## config.mk

```make
export PLATFORM = ihp-sg13g2
export DESIGN_NAME = mem_port_arbiter_flat
export DESIGN_NICKNAME = d
export VERILOG_FILES = /design/src/rtl/mem_port_arbiter_if.sv /design/src/rtl/mem_port_arbiter.sv /design/src/flat_wrapper.sv
export SDC_FILE = /design/constraint.sdc
export NUM_CORES = 1
export LEC_CHECK = 0
export ABC_AREA = 0
export BUFFER_PORTS_ARGS = -buffer_cell sg13g2_buf_4
export CAP_MARGIN = 25
export CORE_MARGIN = 22
export CORE_UTILIZATION = 43
export CTS_CLUSTER_SIZE = 5
export DETAILED_ROUTE_END_ITERATION = 6
export PLACE_DENSITY = 0.93
export SYNTH_ARGS = -nofsm -noshare
export SYNTH_HDL_FRONTEND = slang
export SYNTH_SLANG_ARGS = --single-unit
```

## constraint.sdc

```tcl
create_clock -name clock -period 1.4 [get_ports clock]
set_input_delay 0.14 -clock clock [delete_from_list [all_inputs] [get_ports clock]]
set_output_delay 0.14 -clock clock [all_outputs]
set_load 0.01 [all_outputs]
```

## src/rtl/mem_port_arbiter_if.sv

```systemverilog
// Bundle of fetch, load/store and unified-memory signals shared by the arbiter and its environment.
// A request is held with its payload stable until the matching *_gnt is seen; rvalid follows a grant by one cycle.
interface mem_port_arbiter_if;
    logic        if_req;
    logic [31:0] if_addr;
    logic        if_gnt;
    logic        if_rvalid;
    logic [31:0] if_rdata;
    logic        if_err;

    logic        d_req;
    logic        d_we;
    logic [31:0] d_addr;
    logic [31:0] d_wdata;
    logic [1:0]  d_size;
    logic        d_unsigned;
    logic        d_gnt;
    logic        d_rvalid;
    logic [31:0] d_rdata;
    logic        d_err;

    logic [31:0] mem_address;
    logic [31:0] mem_data_in;
    logic [31:0] mem_data_out;
    logic        mem_read_write;
    logic [1:0]  mem_access_size;
    logic        mem_unsigned_access;

    modport slave (
        input  if_req, if_addr, d_req, d_we, d_addr, d_wdata, d_size, d_unsigned, mem_data_out,
        output if_gnt, if_rvalid, if_rdata, if_err, d_gnt, d_rvalid, d_rdata, d_err,
        output mem_address, mem_data_in, mem_read_write, mem_access_size, mem_unsigned_access
    );

    modport master (
        output if_req, if_addr, d_req, d_we, d_addr, d_wdata, d_size, d_unsigned, mem_data_out,
        input  if_gnt, if_rvalid, if_rdata, if_err, d_gnt, d_rvalid, d_rdata, d_err,
        input  mem_address, mem_data_in, mem_read_write, mem_access_size, mem_unsigned_access
    );
endinterface

```

## src/rtl/mem_port_arbiter.sv

```systemverilog
// Arbitrates the unified byte-addressed memory between instruction fetch and load/store,
// with a starvation counter that eventually lets fetch win and registered, fault-checked responses.
module mem_port_arbiter #(
    parameter int unsigned MEM_BYTES    = 64*1024*1024,
    parameter int unsigned STARVE_LIMIT = 4,
    localparam int         CW           = (STARVE_LIMIT > 0) ? $clog2(STARVE_LIMIT + 1) : 1
) (
    input  logic              clock,
    input  logic              reset,
    mem_port_arbiter_if.slave bus,
    output logic [CW-1:0]     starve_cnt
);

    localparam logic [32:0]   MEM_END = 33'(MEM_BYTES);
    localparam logic [CW-1:0] LIMIT   = CW'(STARVE_LIMIT);

    logic        if_err_c;
    logic        d_err_c;
    logic        if_pri;
    logic        if_gnt_c;
    logic        d_gnt_c;
    logic [32:0] if_end;
    logic [32:0] d_end;
    logic [32:0] d_bytes;
    logic        if_rvalid_q;
    logic        d_rvalid_q;

    // End addresses are computed one bit wider so accesses near 2^32 cannot wrap past the range check.
    always_comb begin
        if_end = {1'b0, bus.if_addr} + 33'd4;
        case (bus.d_size)
            2'b00:   d_bytes = 33'd1;
            2'b01:   d_bytes = 33'd2;
            default: d_bytes = 33'd4;
        endcase
        d_end = {1'b0, bus.d_addr} + d_bytes;

        if_err_c = (bus.if_addr[1:0] != 2'b00) || (if_end > MEM_END);
        d_err_c  = (bus.d_size == 2'b11)
                || ((bus.d_size == 2'b01) && bus.d_addr[0])
                || ((bus.d_size == 2'b10) && (bus.d_addr[1:0] != 2'b00))
                || (d_end > MEM_END);
    end

    always_comb begin
        if_pri   = (starve_cnt >= LIMIT);
        if_gnt_c = !reset && bus.if_req && (!bus.d_req || if_pri);
        d_gnt_c  = !reset && bus.d_req && !if_gnt_c;
    end

    assign bus.if_gnt = if_gnt_c;
    assign bus.d_gnt  = d_gnt_c;

    // Faulting or idle cycles park the memory on a harmless word read of address 0.
    always_comb begin
        bus.mem_address         = 32'h0;
        bus.mem_data_in         = 32'h0;
        bus.mem_read_write      = 1'b1;
        bus.mem_access_size     = 2'b10;
        bus.mem_unsigned_access = 1'b1;
        if (if_gnt_c && !if_err_c) begin
            bus.mem_address = bus.if_addr;
        end else if (d_gnt_c && !d_err_c) begin
            bus.mem_address         = bus.d_addr;
            bus.mem_data_in         = bus.d_wdata;
            bus.mem_read_write      = ~bus.d_we;
            bus.mem_access_size     = bus.d_size;
            bus.mem_unsigned_access = bus.d_unsigned;
        end
    end

    always_ff @(posedge clock) begin
        if (reset) begin
            if_rvalid_q  <= 1'b0;
            bus.if_err   <= 1'b0;
            bus.if_rdata <= 32'h0;
            d_rvalid_q   <= 1'b0;
            bus.d_err    <= 1'b0;
            bus.d_rdata  <= 32'h0;
        end else begin
            if_rvalid_q  <= if_gnt_c;
            bus.if_err   <= if_gnt_c && if_err_c;
            bus.if_rdata <= (if_gnt_c && !if_err_c) ? bus.mem_data_out : 32'h0;
            d_rvalid_q   <= d_gnt_c;
            bus.d_err    <= d_gnt_c && d_err_c;
            bus.d_rdata  <= (d_gnt_c && !d_err_c && !bus.d_we) ? bus.mem_data_out : 32'h0;
        end
    end

    // A response whose valid cycle coincides with reset is withdrawn immediately.
    assign bus.if_rvalid = if_rvalid_q && !reset;
    assign bus.d_rvalid  = d_rvalid_q && !reset;

    always_ff @(posedge clock) begin
        if (reset) begin
            starve_cnt <= '0;
        end else if (if_gnt_c || !bus.if_req) begin
            starve_cnt <= '0;
        end else if (starve_cnt != LIMIT) begin
            starve_cnt <= starve_cnt + 1'b1;
        end
    end

endmodule

```

## src/flat_wrapper.sv

```systemverilog
// flat-port wrapper written by rule: the top's interface ports become plain ports
module mem_port_arbiter_flat 
#(
    parameter int unsigned MEM_BYTES    = 64*1024*1024,
    parameter int unsigned STARVE_LIMIT = 4,
    localparam int         CW           = (STARVE_LIMIT > 0) ? $clog2(STARVE_LIMIT + 1) : 1
)
  (clock, reset, starve_cnt, bus_if_req, bus_if_addr, bus_d_req, bus_d_we, bus_d_addr, bus_d_wdata, bus_d_size, bus_d_unsigned, bus_mem_data_out, bus_if_gnt, bus_if_rvalid, bus_if_rdata, bus_if_err, bus_d_gnt, bus_d_rvalid, bus_d_rdata, bus_d_err, bus_mem_address, bus_mem_data_in, bus_mem_read_write, bus_mem_access_size, bus_mem_unsigned_access);
  mem_port_arbiter_if bus_i ();
  input  logic clock;
  input  logic reset;
  output logic [CW-1:0] starve_cnt;
  input wire logic [$bits(bus_i.if_req)-1:0] bus_if_req;
  input wire logic [$bits(bus_i.if_addr)-1:0] bus_if_addr;
  input wire logic [$bits(bus_i.d_req)-1:0] bus_d_req;
  input wire logic [$bits(bus_i.d_we)-1:0] bus_d_we;
  input wire logic [$bits(bus_i.d_addr)-1:0] bus_d_addr;
  input wire logic [$bits(bus_i.d_wdata)-1:0] bus_d_wdata;
  input wire logic [$bits(bus_i.d_size)-1:0] bus_d_size;
  input wire logic [$bits(bus_i.d_unsigned)-1:0] bus_d_unsigned;
  input wire logic [$bits(bus_i.mem_data_out)-1:0] bus_mem_data_out;
  output wire logic [$bits(bus_i.if_gnt)-1:0] bus_if_gnt;
  output wire logic [$bits(bus_i.if_rvalid)-1:0] bus_if_rvalid;
  output wire logic [$bits(bus_i.if_rdata)-1:0] bus_if_rdata;
  output wire logic [$bits(bus_i.if_err)-1:0] bus_if_err;
  output wire logic [$bits(bus_i.d_gnt)-1:0] bus_d_gnt;
  output wire logic [$bits(bus_i.d_rvalid)-1:0] bus_d_rvalid;
  output wire logic [$bits(bus_i.d_rdata)-1:0] bus_d_rdata;
  output wire logic [$bits(bus_i.d_err)-1:0] bus_d_err;
  output wire logic [$bits(bus_i.mem_address)-1:0] bus_mem_address;
  output wire logic [$bits(bus_i.mem_data_in)-1:0] bus_mem_data_in;
  output wire logic [$bits(bus_i.mem_read_write)-1:0] bus_mem_read_write;
  output wire logic [$bits(bus_i.mem_access_size)-1:0] bus_mem_access_size;
  output wire logic [$bits(bus_i.mem_unsigned_access)-1:0] bus_mem_unsigned_access;
  assign bus_i.if_req = bus_if_req;
  assign bus_i.if_addr = bus_if_addr;
  assign bus_i.d_req = bus_d_req;
  assign bus_i.d_we = bus_d_we;
  assign bus_i.d_addr = bus_d_addr;
  assign bus_i.d_wdata = bus_d_wdata;
  assign bus_i.d_size = bus_d_size;
  assign bus_i.d_unsigned = bus_d_unsigned;
  assign bus_i.mem_data_out = bus_mem_data_out;
  assign bus_if_gnt = bus_i.if_gnt;
  assign bus_if_rvalid = bus_i.if_rvalid;
  assign bus_if_rdata = bus_i.if_rdata;
  assign bus_if_err = bus_i.if_err;
  assign bus_d_gnt = bus_i.d_gnt;
  assign bus_d_rvalid = bus_i.d_rvalid;
  assign bus_d_rdata = bus_i.d_rdata;
  assign bus_d_err = bus_i.d_err;
  assign bus_mem_address = bus_i.mem_address;
  assign bus_mem_data_in = bus_i.mem_data_in;
  assign bus_mem_read_write = bus_i.mem_read_write;
  assign bus_mem_access_size = bus_i.mem_access_size;
  assign bus_mem_unsigned_access = bus_i.mem_unsigned_access;
  mem_port_arbiter #(.MEM_BYTES(MEM_BYTES), .STARVE_LIMIT(STARVE_LIMIT)) u_core (.clock(clock), .reset(reset), .bus(bus_i), .starve_cnt(starve_cnt));
endmodule
```

## ihp-sg13g2_excerpts/config.mk

```make
# From ihp-sg13g2/config.mk (excerpt)
# A value set with ?= is a default, which the design's own settings replace.
export DONT_USE_CELLS += \
sg13g2_lgcp_1 \
sg13g2_sighold \
sg13g2_slgcp_1 \
sg13g2_dfrbp_2
export IO_PLACER_V ?= Metal2
export IO_PLACER_H ?= Metal3
export CORE_MARGIN ?= 17.5
export PLACE_DENSITY ?= 0.65
export MIN_ROUTING_LAYER    ?= Metal2
export MAX_ROUTING_LAYER    ?= Metal5
```

## ihp-sg13g2_excerpts/tech.lef

```lef
# From ihp-sg13g2/lef/sg13g2_tech.lef (excerpt)
LAYER Metal2
  TYPE ROUTING ;
  DIRECTION VERTICAL ;
  PITCH 0.48 ;
  WIDTH 0.20 ;
END Metal2
LAYER Metal3
  TYPE ROUTING ;
  DIRECTION HORIZONTAL ;
  PITCH 0.42 ;
  WIDTH 0.20 ;
END Metal3
LAYER Metal4
  TYPE ROUTING ;
  DIRECTION VERTICAL ;
  PITCH 0.48 ;
  WIDTH 0.20 ;
END Metal4
LAYER Metal5
  TYPE ROUTING ;
  DIRECTION HORIZONTAL ;
  PITCH 0.42 ;
  WIDTH 0.20 ;
END Metal5
# From ihp-sg13g2/lef/sg13g2_stdcell.lef (excerpt)
SITE CoreSite
  CLASS CORE ;
  SIZE 0.48 BY 3.78 ;
END CoreSite
```

## ihp-sg13g2_excerpts/setRC.tcl

```tcl
# From ihp-sg13g2/setRC.tcl (excerpt)
# kohm/um and pF/um, for estimates until the routed wires are extracted.
set_layer_rc -layer Metal2 -resistance 2.53519E-03 -capacitance 1.69121E-04
set_layer_rc -layer Metal3 -resistance 1.54329E-03 -capacitance 1.82832E-04
set_layer_rc -layer Metal4 -resistance 6.31424E-04 -capacitance 1.66454E-04
set_layer_rc -layer Metal5 -resistance 6.84051E-04 -capacitance 8.57431E-05
set_wire_rc -signal -resistance 2.07259E-03 -capacitance 1.73072E-04
set_wire_rc -clock -resistance 2.48603E-03 -capacitance 1.44812E-04
```

## ihp-sg13g2_excerpts/cells.lib

```liberty
/* Excerpt of the cell library that the flow read, with its values unchanged. Cells: for some kinds
   of gate, the type with the most instances after synthesis of the first run. It also covers part
   of the worst setup path after synthesis of the first run. Delay tables are given for some arcs of
   that path. Where several tables fit an arc's edges, the slowest sets its delay; tables that set
   no delay on this path are left out. The other tables are samples, cut to their first index
   points. Other cells, attributes and tables are omitted. */
/* ihp-sg13g2/lib/sg13g2_stdcell_typ_1p20V_25C.lib */
library (sg13g2_stdcell_typ_1p20V_25C) {
  delay_model : table_lookup;
  capacitive_load_unit (1,pf);
  leakage_power_unit : "1pW";
  time_unit : "1ns";
  voltage_unit : "1V";
  input_threshold_pct_fall : 50;
  input_threshold_pct_rise : 50;
  nom_temperature : 25;
  nom_voltage : 1.2;
  output_threshold_pct_fall : 50;
  output_threshold_pct_rise : 50;
  slew_lower_threshold_pct_fall : 20;
  slew_lower_threshold_pct_rise : 20;
  slew_upper_threshold_pct_fall : 80;
  slew_upper_threshold_pct_rise : 80;
  operating_conditions (sg13g2_stdcell_typ_1p20V_25C) {
    process : 1;
    temperature : 25;
    voltage : 1.2;
  }
  power_lut_template (POWER_7x7ds1) {
    variable_1 : input_transition_time;
    variable_2 : total_output_net_capacitance;
  }
  lu_table_template (TIMING_DELAY_7x7ds1) {
    variable_1 : input_net_transition;
    variable_2 : total_output_net_capacitance;
  }
  power_lut_template (passive_POWER_7x1ds1) {
    variable_1 : input_transition_time;
  }
  cell (sg13g2_a21o_1) {
    area : 12.7008;
    cell_leakage_power : 158.296;
    pin (X) {
      direction : "output";
      function : "((A1*A2)+B1)";
      timing () {
        related_pin : "A2";
        timing_sense : positive_unate;
        timing_type : combinational;
        when : "!B1";
        cell_rise (TIMING_DELAY_7x7ds1) {
          index_1 ("0.0186, 0.0966, 0.174, 0.3294, 0.6408, 1.263, 2.5074");
          index_2 ("0.001, 0.0234, 0.039, 0.0648, 0.108, 0.18, 0.3");
          values ( \
            "0.0846909, 0.155278, 0.199183, 0.271057, 0.390935, 0.59023, 0.922085", \
            "0.117911, 0.188922, 0.232824, 0.304773, 0.424575, 0.62442, 0.95584", \
            "0.142171, 0.214277, 0.258252, 0.330322, 0.450171, 0.649512, 0.981379", \
            "0.17877, 0.252846, 0.296815, 0.3688, 0.488619, 0.687889, 1.01985", \
            "0.232075, 0.311295, 0.355585, 0.427341, 0.546953, 0.74658, 1.07855", \
            "0.304253, 0.394796, 0.439326, 0.510855, 0.629981, 0.829792, 1.16153", \
            "0.400099, 0.509819, 0.556676, 0.629451, 0.749362, 0.949057, 1.28164" \
          );
        }
      }
    }
    pin (A1) {
      direction : "input";
      capacitance : 0.00271758;
      rise_capacitance : 0.00270998;
      fall_capacitance : 0.00272519;
    }
    pin (A2) {
      direction : "input";
      capacitance : 0.00280734;
      rise_capacitance : 0.00285139;
      fall_capacitance : 0.00276328;
    }
    pin (B1) {
      direction : "input";
      capacitance : 0.00263163;
      rise_capacitance : 0.00269596;
      fall_capacitance : 0.00256731;
    }
  }
  cell (sg13g2_and2_1) {
    area : 9.072;
    cell_leakage_power : 137.61;
    pin (X) {
      direction : "output";
      function : "(A*B)";
      internal_power () {
        related_pin : "B";
        rise_power (POWER_7x7ds1) {
          index_1 ("0.0186, 0.0966, 0.174");
          index_2 ("0.001, 0.0234");
          values ( \
            "0.00794628, 0.00835555", \
            "0.00769558, 0.00806195", \
            "0.00764991, 0.00795531" \
          );
        }
      }
    }
    pin (A) {
      direction : "input";
      capacitance : 0.00254256;
      rise_capacitance : 0.00254437;
      fall_capacitance : 0.00254074;
    }
    pin (B) {
      direction : "input";
      capacitance : 0.00253612;
      rise_capacitance : 0.0025895;
      fall_capacitance : 0.00248274;
    }
  }
  cell (sg13g2_dfrbpq_1) {
    area : 48.9888;
    cell_leakage_power : 510.516;
    pin (Q) {
      direction : "output";
      function : "IQ";
    }
    pin (CLK) {
      direction : "input";
      capacitance : 0.00276968;
      rise_capacitance : 0.00296935;
      fall_capacitance : 0.00253673;
      internal_power () {
        rise_power (passive_POWER_7x1ds1) {
          index_1 ("0.0186, 0.0966, 0.174");
          values ( \
            "0.0110468, 0.0106605, 0.0106869" \
          );
        }
      }
    }
    pin (D) {
      direction : "input";
      capacitance : 0.00141962;
      rise_capacitance : 0.00140953;
      fall_capacitance : 0.00142972;
    }
    pin (RESET_B) {
      direction : "input";
      capacitance : 0.00508666;
      rise_capacitance : 0.00509659;
      fall_capacitance : 0.00507838;
    }
    ff (IQ,IQN) {
      clear : "RESET_B'";
      clocked_on : "CLK";
      next_state : "D";
    }
  }
  cell (sg13g2_inv_1) {
    area : 5.4432;
    pin (Y) {
      direction : "output";
      function : "!(A)";
      timing () {
        related_pin : "A";
        timing_sense : negative_unate;
        timing_type : combinational;
        cell_fall (TIMING_DELAY_7x7ds1) {
          index_1 ("0.0186, 0.0966, 0.174, 0.3294, 0.6408, 1.263, 2.5074");
          index_2 ("0.001, 0.0234, 0.039, 0.0648, 0.108, 0.18, 0.3");
          values ( \
            "0.0198838, 0.0721482, 0.106608, 0.163526, 0.258838, 0.417664, 0.68239", \
            "0.0396842, 0.11785, 0.155482, 0.21366, 0.309006, 0.467732, 0.732414", \
            "0.0504068, 0.151895, 0.196172, 0.259858, 0.357974, 0.517016, 0.781368", \
            "0.0639681, 0.20284, 0.259958, 0.33725, 0.447722, 0.613551, 0.87889", \
            "0.0825663, 0.278092, 0.355484, 0.457674, 0.59548, 0.788178, 1.07181", \
            "0.10692, 0.382434, 0.493138, 0.633677, 0.820791, 1.06594, 1.40599", \
            "0.138582, 0.518518, 0.678865, 0.883179, 1.1421, 1.4823, 1.92415" \
          );
        }
      }
    }
    pin (A) {
      direction : "input";
      capacitance : 0.00286745;
      rise_capacitance : 0.0029192;
      fall_capacitance : 0.00281571;
    }
  }
  cell (sg13g2_nor3_2) {
    area : 16.3296;
    pin (Y) {
      direction : "output";
      function : "!(A+B+C)";
      timing () {
        related_pin : "C";
        timing_sense : negative_unate;
        timing_type : combinational;
        cell_rise (TIMING_DELAY_7x7ds1) {
          index_1 ("0.0186, 0.0966, 0.174, 0.3294, 0.6408, 1.263, 2.5074");
          index_2 ("0.001, 0.0468, 0.078, 0.1296, 0.216, 0.36, 0.6");
          values ( \
            "0.0462979, 0.253526, 0.390759, 0.617562, 0.997037, 1.62928, 2.68308", \
            "0.0695274, 0.282839, 0.420789, 0.648393, 1.02916, 1.66096, 2.71514", \
            "0.0837911, 0.313448, 0.451341, 0.678827, 1.05892, 1.69223, 2.74592", \
            "0.103388, 0.372808, 0.514885, 0.74282, 1.1224, 1.75539, 2.80949", \
            "0.131708, 0.469908, 0.631673, 0.872589, 1.25616, 1.88833, 2.94145", \
            "0.171893, 0.606864, 0.806901, 1.08925, 1.50625, 2.1514, 3.20189", \
            "0.229713, 0.794729, 1.05377, 1.40776, 1.91268, 2.63493, 3.73142" \
          );
        }
      }
    }
    pin (A) {
      direction : "input";
      capacitance : 0.00575969;
      rise_capacitance : 0.00569391;
      fall_capacitance : 0.00582547;
    }
    pin (B) {
      direction : "input";
      capacitance : 0.0057518;
      rise_capacitance : 0.00575015;
      fall_capacitance : 0.00575344;
    }
    pin (C) {
      direction : "input";
      capacitance : 0.00557185;
      rise_capacitance : 0.00574315;
      fall_capacitance : 0.00540054;
    }
  }
  cell (sg13g2_o21ai_1) {
    area : 9.072;
    cell_leakage_power : 126.64;
    pin (Y) {
      direction : "output";
      function : "!((A1+A2)*B1)";
    }
    pin (A1) {
      direction : "input";
      capacitance : 0.00337155;
      rise_capacitance : 0.00346418;
      fall_capacitance : 0.00327892;
    }
    pin (A2) {
      direction : "input";
      capacitance : 0.0033406;
      rise_capacitance : 0.00352754;
      fall_capacitance : 0.00315366;
    }
    pin (B1) {
      direction : "input";
      capacitance : 0.00320963;
      rise_capacitance : 0.00329962;
      fall_capacitance : 0.00311964;
    }
  }
}
```

; Cells and area after synthesis of the first run, for the excerpt's cell types
[synth_cells_by_type]
columns = cell, n, area_um2
row1 = and2_1, 124, 1124.9
row2 = dfrbpq_1, 71, 3478.2
row3 = o21ai_1, 22, 199.6
row4 = a21o_1, 16, 203.2
row5 = inv_1, 12, 65.3
row6 = nor3_2, 1, 16.3
row7 = other types (25), 108, 1182.9
row8 = total, 354, 6270.5

; Slew, load and delay along the worst setup path after synthesis of the first run
; No wires, ideal clock.
[synth_launch]
path_type = register to output
launch_clk_at_ns = 0.0000
[synth_arcs]
columns = cell, arc, edge_in_out, in_slew_ns, output_load_pF, arc_delay_ns, out_arrival_ns
row1 = dfrbpq_1, CLK -> Q, rise -> rise, 0.0000, 0.0159, 0.1907, 0.1907
row2 = nor2b_1, A -> Y, rise -> fall, 0.0744, 0.0111, 0.0684, 0.2592
row3 = nor3_2, C -> Y, fall -> rise, 0.0510, 0.0129, 0.1105, 0.3697
row4 = inv_1, A -> Y, rise -> fall, 0.1198, 0.0084, 0.0712, 0.4409
row5 = nor4_2, C -> Y, fall -> rise, 0.0505, 0.0305, 0.2790, 0.7199
row6 = and2_2, B -> X, rise -> rise, 0.3131, 0.0260, 0.2235, 0.9434
row7 = buf_16, A -> X, rise -> rise, 0.0756, 0.0720, 0.0977, 1.0411
row8 = a21o_1, A2 -> X, rise -> rise, 0.0340, 0.0100, 0.1197, 1.1608
[synth_path_end]
t_arrival_ns = 1.1608
t_required_ns = 1.2600
path_slack_ns = 0.0992

==> results of run 1 <==
-- Yosys cell counts --
cell | number | share of area
tiehi | 1 | 0.0012
nand3b_1 | 1 | 0.0020
a22oi_1 | 2 | 0.0035
buf_8 | 1 | 0.0038
nor4_1 | 3 | 0.0052
inv_1 | 12 | 0.010
and2_1 | 124 | 0.18
buf_2 | 4 | 0.0058
nand3_1 | 16 | 0.023
nor2_1 | 5 | 0.0058
nor3_2 | 1 | 0.0026
buf_1 | 14 | 0.016
nand2_1 | 11 | 0.013
nor4_2 | 2 | 0.0069
buf_16 | 4 | 0.029
a21oi_1 | 6 | 0.0087
nor2b_2 | 1 | 0.0020
nand2b_1 | 2 | 0.0029
and4_1 | 1 | 0.0023
nor3_1 | 9 | 0.013
nand4_1 | 12 | 0.021
mux2_1 | 1 | 0.0029
xnor2_1 | 1 | 0.0023
nor2_2 | 1 | 0.0017
and2_2 | 1 | 0.0017
nor2b_1 | 4 | 0.0058
dfrbpq_1 | 71 | 0.55
o21ai_1 | 22 | 0.032
a21o_1 | 16 | 0.032
and3_1 | 4 | 0.0081
tielo | 1 | 0.0012
-- final cells by class --
cell class | count | area, sq um | share of cell area
clock inverters | 9 | 49.0 | 0.00393
clock buffers | 17 | 392 | 0.0314
tie cells | 77 | 559 | 0.0448
inverters | 12 | 68.9 | 0.00553
multi-input cells | 246 | 2390 | 0.192
flip-flops and latches | 71 | 3480 | 0.279
repair buffers | 375 | 5540 | 0.444
-- power groups by stage --
stage               clock network (mW)  logic [mW]  registers, mW
CTS                               1.46       0.416           2.75
detailed placement                   0       0.338           2.78
global placement                     0       0.325           2.78
finish                            1.53       0.455           2.75
global route                      1.60       0.479           2.75
floorplan                            0      0.0690           2.78
-- timing repair --
action / 4_1_cts / 5_1_grt
pin swaps: 21 / 19
setup endpoints to repair: 62 / 89
resized for setup: 24 / 29
endpoints found under the hold margin: 65 / 0
hold buffers: 33 / 0
setup buffers: 35 / 2
-- cells by family (layout without fill, tap and decap cells) --
logic type	Yosys count	count (layout)	synth area share
and+or+nand+nor	198	198	0.296
DFF	71	71	0.555
AOI/OAI and AO/OA	46	46	0.0764
buffers and inverters	35	413	0.0651
other	2	77	0.00231
xor gates and xnor gates	1	1	0.00231
muxes	1	1	0.00289
-- registers in the layout (all words and copies together) (netlist names) --
signal	flops
u_core.bus.d_err	1
u_core.bus.d_rdata	32
u_core.bus.if_err	1
u_core.bus.if_rdata	32
u_core.d_rvalid_q	1
u_core.if_rvalid_q	1
u_core.starve_cnt	3
-- placed cells by master, fill, tap and decap left out, types with 2 or more instances in the layout --
master and count:
o21ai_1 22, dfrbpq_1 70, and2_1 120, buf_4 261, a21o_1 16, inv_2 2, a22oi_1 2, nand4_1 12
buf_2 16, nand3_1 16, nor4_2 2, nor2b_2 2, nor4_1 3, nor3_1 9, nor2_1 5, and2_2 5
buf_1 36, nand2_1 10, dlygate4sd3_1 33, nor2b_1 3, inv_1 19, buf_8 41, a21oi_1 5, tiehi 71
nand2b_1 2, tielo 6, buf_16 5, and3_1 4
-- worst max-delay path, cell delays in order (launching register included) --
cell	delay [ns]
dfrbpq_2	0.22
nor2b_2	0.07
nor3_2	0.13
inv_2	0.06
buf_2	0.09
nor4_2	0.15
buf_2	0.13
buf_8	0.08
nand3_1	0.10
o21ai_1	0.08
buf_4	0.13
-- metrics by stage --
stage,utilization,cells,instance area [sq um],hold WS (ns),total power [mW]
6_report,0.884,807,12500,0.0295,4.74
5_1_grt,0.884,807,12500,0.0280,4.82
4_1_cts,0.874,815,12300,0.000214,4.62
3_5_place_dp,0.774,721,10900,0.294,3.12
3_3_place_gp,0.774,721,10900,0.289,3.11
2_1_floorplan,-,429,6810,0.198,2.85
-- worst max path at each step --
stage	start	to	cells past startpoint
2_1_floorplan	u_core.starve_cnt[2]	bus_mem_address[2]	7
3_3_place_gp	bus_d_addr[9]	bus_mem_address[17]	9
3_5_place_dp	bus_if_addr[23]	u_core.bus.if_rdata[18]	9
4_1_cts	u_core.starve_cnt[2]	bus_mem_address[13]	9
5_1_grt	u_core.starve_cnt[2]	bus_mem_address[13]	10
6_report	u_core.starve_cnt[2]	bus_mem_address[13]	10
-- metal layers --
layer	up-vias	routed length (um)	GRT usage
Metal1	2045	-	-
Metal5	-	24	0
Metal3	286	12700	0.203
Metal2	2168	14900	0.360
Metal4	7	2110	0.00598
==> metrics.md, run 1 <==
| Metric | Value |
|---|---|
| Status | complete, but fails checks |
| Violated checks | fanout limit, setup timing |
| H-tree lvl count | 4 |
| Max-fanout violation count | 1 |
| Fin. Hold Viols | 0 |
| Critical Path End Type | output pin |
| Syn avg cell area | 17.7 sq um |
| Int Power | 3.90 mW |
| Max Fanout on Critical Path | 8 |
| Hold depth | 3 |
| Endpoints failing setup | 60 |
| GRT Overall Usage | 0.137 |
| CP Class | reg2out |
| Sw power | 0.840 mW |
| Distinct cells, synth | 31 |
| # diodes | 0 |
| RSZ-0062 raised after global routing | yes |
| Power share of the combinational group | 0.096 |
| Mapped Area | 6270 sq um |
| Post-synthesis cell count | 354 |
| Sw frac | 0.177 |
| Final wirelength | 29.7 mm |
| Hold EP | u_core.starve_cnt[0] |
| Initial antenna violation count | 0 |
| GRT overflow | 0 |
| Flop-to-flop setup slack | -0.27 ns |
| Vias per cell | 5.58 |
| Hold WC Path Type | in2reg |
| Post-layout min period | 1.71 ns |
| Ratio of cells with drive above 1 in the final layout | 0.420 |
| TritonCTS Sinks | 71 |
| Initial drt markers | 418 |
| Clock network fraction of total power | 0.324 |
| DRT antenna net count | 0 |
| Initial Util | 0.444 |
| R2r startpoint | u_core.starve_cnt[2] |
| Total CTS buffers | 17 |
| Gpl congestion | 0.665 |
| Number of synthesized register bits | 71 |
| Max Root-Sink Buffers | 2 |
| Post-synthesis sequential area ratio | 0.555 |
| Final worst path period share | 1.22 |
| Clk Latency, worst-skew pair | 0.33 ns |
| Well Taps | 0 |
| Residual DRC | 0 |
| Clk pin slew, worst setup/hold paths | 0.03 ns |
| Layout Skew | 0.00535 ns |
| Worst Reg2Reg Path Length in Cells | 18 |
| Core area | 14100 sq um |
| Fillers | 361 |
| Worst Path Required | 1.26 ns |
| Fmax | 0.585 GHz |
| First-pass GRT wire length | 38.7 mm |
| Root buffer cell | buf_4 |
| Slew headroom | 0.882 |
| Die Area | 27100 sq um |
| Final net count | 936 |
| Worst hold start | bus_if_req |
| Vias in the first global route | 4395 |
| DIE WIDTH | 165 um |
| Worst VDD drop | 7.42 mV |
| P&R area growth vs syn | 98.9% |
| Fin. max-slew vios | 0 |
| Power Density | 380 nW/um^2 |
| Worst EP arrival | 1.57 ns |
| # port buffers | 270 |
| Drt wl/cell | 36.8 um |
| Die height | 165 um |
| Row cnt | 31 |
| CTS tree | built |
| Worst R2R End | u_core.bus.if_err |
| Via count | 4506 |
| I/O pin total | 277 |
| TNS Setup | -7.70 ns |
| Max Cap Viol | 0 |
| First drt pass iteration count | 4 |
| Dpl hpwl | 20.3 mm |
| PnR worst setup slack | -0.309 ns |
| Place WS | -0.125 ns |
| Sequential fraction of design power | 0.580 |
| Actual slew at the worst max-slew pin | 0.295 ns |
| Largest net degree at the start of global routing | 17 |
| Startpoint types | register |
| Synth warnings | 1 |
| Leak | 277 nW |
Note: power is estimated with default switching activity, not from simulation.
==> run 2: changes to the inputs <==
Settings changed: ABC_AREA 0 to 1, CORE_UTILIZATION 43 to 44, SETUP_SLACK_MARGIN set to 0.3.
==> run 2 against run 1 <==
The run now fails in clock tree synthesis. Synthesized cell count is 27% higher. Area after synthesis up 6.9%.
==> metrics.md, run 2 <==
| Metric | Value |
|---|---|
| TritonCTS Sinks | 71 |
| # port buffers | 270 |
| Top cells by count, synth | 71 x dfrbpq_1, 67 x nand2_1, 52 x nor2_1 |
| I/O pin total | 277 |
| Number of synthesized register bits | 71 |
| Max Root-Sink Buffers | 2 |
| Post-synthesis cell count | 449 |
| Stop stage | clock tree synthesis |
| Total CTS buffers | 17 |
| Synth top area cells | dfrbpq_1 52%, nand2_1 7.3%, nor2_1 5.6%, nand4_1 5.2%, nand3_1 5.0% |
| Initial Util | 0.451 |
| Die height | 167 um |
| # placed instances | 877 |
| Largest area contributor in the netlist | dfrbpq_1 |
| Status | stopped before the end |
| Dpl hpwl | 22.7 mm |
| Post-synth top area share | 0.519 |
| Post-synthesis sequential area ratio | 0.519 |
| Distinct cells, synth | 26 |
| DIE WIDTH | 167 um |
| Row cnt | 32 |
| Most common cell in the netlist | dfrbpq_1 |
| Mapped Area | 6700 sq um |
| Top FF cell, synth | dfrbpq_1 |
| Placed cell area | 12000 sq um |
| Post-CTS sizing | 186 |
| Postcts setup bufs | 32 |
| Run Error | [ERROR DPL-0033] detailed placement checks failed during check placement. |
| Gpl congestion | 0.668 |
| H-tree lvl count | 4 |
| # hold bufs at CTS | 21 |
| Root buffer cell | buf_4 |
| Syn avg cell area | 14.9 sq um |
| Synth warnings | 1 |
-- run 2: cells by family after synthesis --
kind of cell / Yosys count / share of synthesized area
buffers and inverters: 81 / 0.0863
DFF: 71 / 0.519
AOI/OAI and AO/OA: 11 / 0.0157
and+or+nand+nor: 284 / 0.377
other: 2 / 0.00217
-- run 2: stage by stage --
stage | setup slack [ns] | hold slack [ns]
detailed placement | -0.640 | 0.280
global placement | -0.264 | 0.273
floorplan | -0.0416 | 0.199
==> run 3: changes to the inputs <==
Settings changed: CORE_UTILIZATION 44 to 35, CTS_CLUSTER_SIZE 5 to not set, PLACE_DENSITY 0.93 to not set, PLACE_DENSITY_LB_ADDON set to 0.15, SETUP_SLACK_MARGIN 0.3 to not set.
==> run 3 against run 2 <==
The flow now finishes, with violations (fanout limit, setup timing). Synthesized cell count unchanged. Area after synthesis stayed put.
==> metrics.md, run 3 <==
| Metric | Value |
|---|---|
| Total CTS buffers | 17 |
| First drt pass iteration count | 4 |
| Row cnt | 36 |
| Worst EP arrival | 1.65 ns |
| Leak | 468 nW |
| Max-fanout violation count | 1 |
| Syn avg cell area | 14.9 sq um |
| Fin. Hold Viols | 0 |
| Max Root-Sink Buffers | 2 |
| Root buffer cell | buf_4 |
| RSZ-0062 raised after global routing | yes |
| Via count | 4498 |
| DRT antenna net count | 0 |
| Critical Path Max Stage Delay | 0.19 ns |
| Fmax | 0.559 GHz |
| Power Density | 351 nW/um^2 |
| Fillers | 842 |
| CP Class | in2out |
| Most common cell in the netlist | dfrbpq_1 |
| Crit path cell chain | buf_4 > nand2_2 > nor2_2 > nand2_2 > nor2_2 > nand4_1 > nand2_1 > nand3_1 > nor2_1 > nand2_1 > nand2_2 > nand3_1 > buf_2 > buf_8 > nor2b_1 > buf_4 |
| I/O pin total | 277 |
| Number of synthesized register bits | 71 |
| CP dominant cell by count | nand2_2 |
| Clk Latency, worst-skew pair | 0.33 ns |
| Clk pin slew, worst setup/hold paths | 0.03 ns |
| Initial antenna violation count | 0 |
| Actual slew at the worst max-slew pin | 0.242 ns |
| Int Power | 4.00 mW |
| Endpoints failing setup | 92 |
| TritonCTS Sinks | 71 |
| Startpoint types | input pin |
| # diodes | 0 |
| Violated checks | fanout limit, setup timing |
| Die height | 182 um |
| CTS tree | built |
| Layout Skew | 0.00670 ns |
| First-pass GRT wire length | 36.4 mm |
| Post-synthesis cell count | 449 |
| Final worst path period share | 1.28 |
| Worst Path Required | 1.26 ns |
| Sw power | 0.807 mW |
| Commonest non-fill, non-tap cell in the layout | buf_4 |
| Dpl hpwl | 20.1 mm |
| PnR worst setup slack | -0.388 ns |
| Synth warnings | 1 |
| Vias per cell | 4.75 |
| Sw frac | 0.168 |
| Final net count | 1075 |
| Mapped Area | 6700 sq um |
| Status | complete, but fails checks |
| Clock network fraction of total power | 0.306 |
| Top flop regs | u_core.bus.d_rdata (32), u_core.bus.if_rdata (32), u_core.starve_cnt (3) |
| Slowest stage cell on the critical path | nand4_1 |
| Well Taps | 0 |
| Post-synthesis sequential area ratio | 0.519 |
| Critical Path End Type | output pin |
| # port buffers | 270 |
| GRT overflow | 0 |
| Top cells by count, synth | 71 x dfrbpq_1, 67 x nand2_1, 52 x nor2_1 |
| DIE WIDTH | 182 um |
| Gpl congestion | 0.660 |
| Ratio of cells with drive above 1 in the final layout | 0.421 |
| # placed instances | 873 |
| Largest net degree at the start of global routing | 17 |
| Place WS | -0.388 ns |
| Max Cap Viol | 0 |
| Max Fanout on Critical Path | 7 |
| Top FF cell, synth | dfrbpq_1 |
| Final wirelength | 26.7 mm |
| Sequential fraction of design power | 0.572 |
| Finished Layout Cells | 946 |
| Die Area | 33300 sq um |
| Largest area contributor in the netlist | dfrbpq_1 |
| Distinct cells, synth | 26 |
| Post-layout min period | 1.79 ns |
| Power share of the combinational group | 0.122 |
| Core area | 18800 sq um |
| Worst VDD drop | 7.47 mV |
| Slew headroom | 0.904 |
| Hold WC Path Type | in2reg |
| GRT Overall Usage | 0.101 |
| Vias in the first global route | 4669 |
| Initial drt markers | 201 |
| Most frequent cells in the layout | 259 x buf_4, 83 x buf_1, 71 x dfrbpq_1, 71 x tiehi, 58 x nand2_1 |
| Synth top area cells | dfrbpq_1 52%, nand2_1 7.3%, nor2_1 5.6%, nand4_1 5.2%, nand3_1 5.0% |
| P&R area growth vs syn | 105% |
| Drt wl/cell | 28.2 um |
| Post-synth top area share | 0.519 |
| Fin. max-slew vios | 0 |
| Residual DRC | 0 |
| H-tree lvl count | 4 |
| Initial Util | 0.356 |
-- run 3: cell counts after synthesis --
No cell type changed its count.
-- run 3: cells by family after synthesis --
logic type,synth area share
AO/OA/AOI/OAI,0.0157
buffers and inverters,0.0863
flip-flops,0.519
other,0.00217
AND/OR/NAND/NOR,0.377
-- run 3: metrics by stage --
| step | setup TNS [ns] | util | power, mW | instance area, sq um | hold slack (ns) |
|---|---|---|---|---|---|
| final | -21.96 | 0.729 | 4.81 | 13700 | 0.0252 |
| after global routing | -31.69 | 0.729 | 4.95 | 13700 | 0.00459 |
| after CTS | -16.68 | 0.716 | 4.77 | 13500 | 0.000378 |
| after detailed placement | -38.26 | 0.636 | 3.23 | 12000 | 0.280 |
| after global placement | -30.79 | 0.636 | 3.22 | 12000 | 0.273 |
| after floorplan | -1.03 | - | 2.92 | 7350 | 0.199 |
-- run 3: power by group through the flow --
stage / clock network (mW) / registers (mW) / logic [mW]
after floorplan: 0 / 2.78 / 0.137
after global placement: 0 / 2.78 / 0.439
after detailed placement: 0 / 2.78 / 0.447
after CTS: 1.46 / 2.75 / 0.553
after global routing: 1.57 / 2.75 / 0.625
final: 1.47 / 2.75 / 0.586
-- run 3: worst max-delay path, delay by kind of cell --
| family | cells | cell delay [ns] |
|---|---|---|
| AND/OR/NAND/NOR | 12 | 1.08 |
| buffers and inverters | 4 | 0.43 |
-- run 3: path summary, 6_finish.rpt --
check,startpoint,end,slack (ns),cells after the start
worst max register to register,u_core.starve_cnt[2],u_core.bus.d_rdata[14],-0.07,11
worst min-delay path,bus_d_req,u_core.d_rvalid_q,0.03,3
worst min register to register,u_core.starve_cnt[2],u_core.starve_cnt[0],0.29,1
worst max-delay path,bus_d_addr[5],bus_mem_data_in[3],-0.39,16
-- run 3: layout make-up --
type | count | area, sq um | share of cell area
repair buffers | 428 | 6100 | 0.445
tie cells | 77 | 559 | 0.0407
clock buffers | 17 | 392 | 0.0286
clock inverters | 9 | 49.0 | 0.00357
multi-input cells | 295 | 2870 | 0.209
inverters | 49 | 269 | 0.0196
flip-flops and latches | 71 | 3480 | 0.254
-- run 3: metal layers --
metal / wire length (um) / vias up / share of wire / GRT usage
Metal1: - / 2421 / - / -
Metal2: 14500 / 2003 / 0.55 / 0.252
Metal3: 11400 / 74 / 0.43 / 0.160
Metal4: 689 / 0 / 0.026 / 0.00258
Metal5: 0 / - / 0 / 0
-- run 3: repair_timing --
action / in CTS / in global routing
endpoints found under the hold margin: 68 / 0
hold buffers: 37 / 0
setup buffers: 7 / 3
pin swaps: 38 / 20
gates resized for setup: 51 / 32
endpoints found under the setup margin: 79 / 95
==> run 4: changes to the inputs <==
Settings changed: SKIP_CTS_REPAIR_TIMING set to 1.
==> run 4 against run 3 <==
The flow still finishes with violations (fanout limit, setup timing). Non-clock buffer count is 3 higher. Critical path depth is 3 higher. Global-route usage is 0.91 points lower. Final area is 0.23% lower. Core utilization is 0.16 points lower. Flip-flop and latch count stayed put. Clock power hardly changed. Hold slack better by 0.013 ns. Critical path type unchanged. Largest cell class unchanged.
==> metrics.md, run 4 (same netlist as run 3, synthesis figures left out) <==
| Metric | Value |
|---|---|
| Status | complete, but fails checks |
| Residual DRC | 0 |
| PnR worst setup slack | -0.370 ns |
| Final worst path period share | 1.26 |
| Worst path depth | 19 |
| Endpoints failing setup | 76 |
| GRT Overall Usage | 0.0917 |
| Fmax | 0.565 GHz |
| Finished Layout Cells | 949 |
| DIE WIDTH | 182 um |
| Most frequent cells in the layout | 268 x buf_4, 82 x buf_1, 71 x dfrbpq_1, 71 x tiehi, 58 x inv_1 |
| Fin. Hold Viols | 0 |
| H-tree lvl count | 4 |
| Drt wl/cell | 27.3 um |
| Die Area | 33300 sq um |
| Actual slew at the worst max-slew pin | 0.238 ns |
| Max Cap Viol | 0 |
| Fin area | 13700 sq um |
| Initial Util | 0.356 |
| Vias in the first global route | 4424 |
| # placed instances | 873 |
| Final net count | 1078 |
| GRT overflow | 0 |
| Fin. max-slew vios | 0 |
| First drt pass iteration count | 4 |
| Sw power | 0.777 mW |
| CP Class | in2out |
| Placed cell area | 12000 sq um |
| Largest net degree at the start of global routing | 17 |
| Power share of the combinational group | 0.121 |
| Sw frac | 0.163 |
| Ratio of cells with drive above 1 in the final layout | 0.426 |
| RSZ-0062 raised after global routing | yes |
| Dpl hpwl | 20.1 mm |
| Gpl congestion | 0.660 |
| Int Power | 4.00 mW |
| Worst Path Required | 1.26 ns |
| Post-layout min period | 1.77 ns |
| TritonCTS Sinks | 71 |
| Layout Skew | 0.00500 ns |
| Final core utilization | 0.728 |
| Max-fanout violation count | 1 |
| # diodes | 0 |
| Worst Reg2Reg Path Length in Cells | 10 |
| Initial drt markers | 213 |
| Clk pin slew, worst setup/hold paths | 0.03 ns |
| Max Root-Sink Buffers | 2 |
| Max Fanout on Critical Path | 7 |
| Die height | 182 um |
| Row cnt | 36 |
| Total CTS buffers | 17 |
| Violated checks | fanout limit, setup timing |
| Crit path max-delay family | simple AND/OR/NAND/NOR gates |
| Power Density | 349 nW/um^2 |
| Startpoint types | input pin |
| First-pass GRT wire length | 33.2 mm |
| I/O pin total | 277 |
| Commonest non-fill, non-tap cell in the layout | buf_4 |
| Hold WC Path Type | in2reg |
| Via count | 4522 |
| CTS tree | built |
| Clock network fraction of total power | 0.303 |
| Well Taps | 0 |
| Critical Path Max Stage Delay | 0.14 ns |
| Crit path cell chain | buf_4 > nor2_2 > nand2_2 > nand2_2 > nor2_2 > buf_2 > buf_1 > nand2_1 > nand2_1 > a21oi_1 > nand3_1 > nor2_1 > nand2_1 > nand2_2 > nand3_1 > buf_2 > buf_8 > nor2b_1 > buf_4 |
| Critical Path End Type | output pin |
| Flop-to-flop setup slack | 0.01 ns |
| DRT antenna net count | 0 |
| Slowest stage cell on the critical path | buf_2 |
| Root buffer cell | buf_4 |
| Fillers | 855 |
| # port buffers | 270 |
| Final wirelength | 25.9 mm |
| Hold depth | 3 |
| Worst EP arrival | 1.63 ns |
| P&R area growth vs syn | 104% |
| Vias per cell | 4.77 |
| Sequential fraction of design power | 0.577 |
| Clk Latency, worst-skew pair | 0.33 ns |
| Initial antenna violation count | 0 |
| Worst VDD drop | 13.3 mV |
| Core area | 18800 sq um |
| Leak | 465 nW |
| Top flop regs | u_core.bus.d_rdata (32), u_core.bus.if_rdata (32), u_core.starve_cnt (3) |
| Crit path buffers/inverters | 6 |
| Slew headroom | 0.905 |
-- run 4: cell count changes in the layout (fill, tap and decap cells not counted), sizes merged --
cell / delta
dlygate4sd3: +1
buf: +2
-- run 4: path summary, 6_finish.rpt --
kind	start	end
setup / recovery	bus_d_size[1]	bus_mem_data_in[3]
hold / removal	bus_d_req	u_core.starve_cnt[0]
setup reg to reg	u_core.starve_cnt[2]	u_core.bus.d_rdata[1]
hold reg to reg	u_core.starve_cnt[2]	u_core.starve_cnt[0]
-- run 4: layer usage --
| metal | up-vias | routed length (um) | track usage |
|---|---|---|---|
| Metal3 | 63 | 11400 | 0.154 |
| Metal1 | 2431 | - | - |
| Metal2 | 2026 | 14100 | 0.218 |
| Metal5 | - | 1 | 0 |
| Metal4 | 2 | 430 | 0.00190 |
-- run 4: worst register-to-register path, stage delays in order, from the launching register on --
cell,delay [ns]
dfrbpq_1,0.19
inv_1,0.07
a21oi_1,0.12
nor3_2,0.16
buf_1,0.11
nand3_1,0.12
buf_2,0.14
buf_2,0.09
buf_8,0.08
buf_1,0.08
nor3_2,0.09
-- run 4: final cells by class --
type	count	area, sq um	share of cell area
timing repair buffer	431	6050	0.442
sequential	71	3480	0.254
multi-input combinational	295	2890	0.211
tie	77	559	0.0408
clock buffer	17	392	0.0286
inverter	49	267	0.0195
clock inverter	9	49.0	0.00358
-- run 4: power groups by stage --
stage               Combinational (mW)  Clock [mW]  Sequential, mW
finish                           0.576        1.45            2.75
detailed placement               0.447           0            2.78
floorplan                        0.137           0            2.78
global placement                 0.439           0            2.78
CTS                              0.449        1.46            2.75
global route                     0.616        1.55            2.75
-- run 4: through the flow --
stage / hold slack [ns] / total power [mW] / TNS, ns / setup WS, ns
2_1_floorplan: 0.199 / 2.92 / -1.03 / -0.0416
3_3_place_gp: 0.273 / 3.22 / -30.79 / -0.321
3_5_place_dp: 0.280 / 3.23 / -38.26 / -0.388
4_1_cts: -0.0557 / 4.66 / -21.06 / -0.405
5_1_grt: 0.0174 / 4.92 / -29.75 / -0.490
6_report: 0.0377 / 4.77 / -19.55 / -0.370
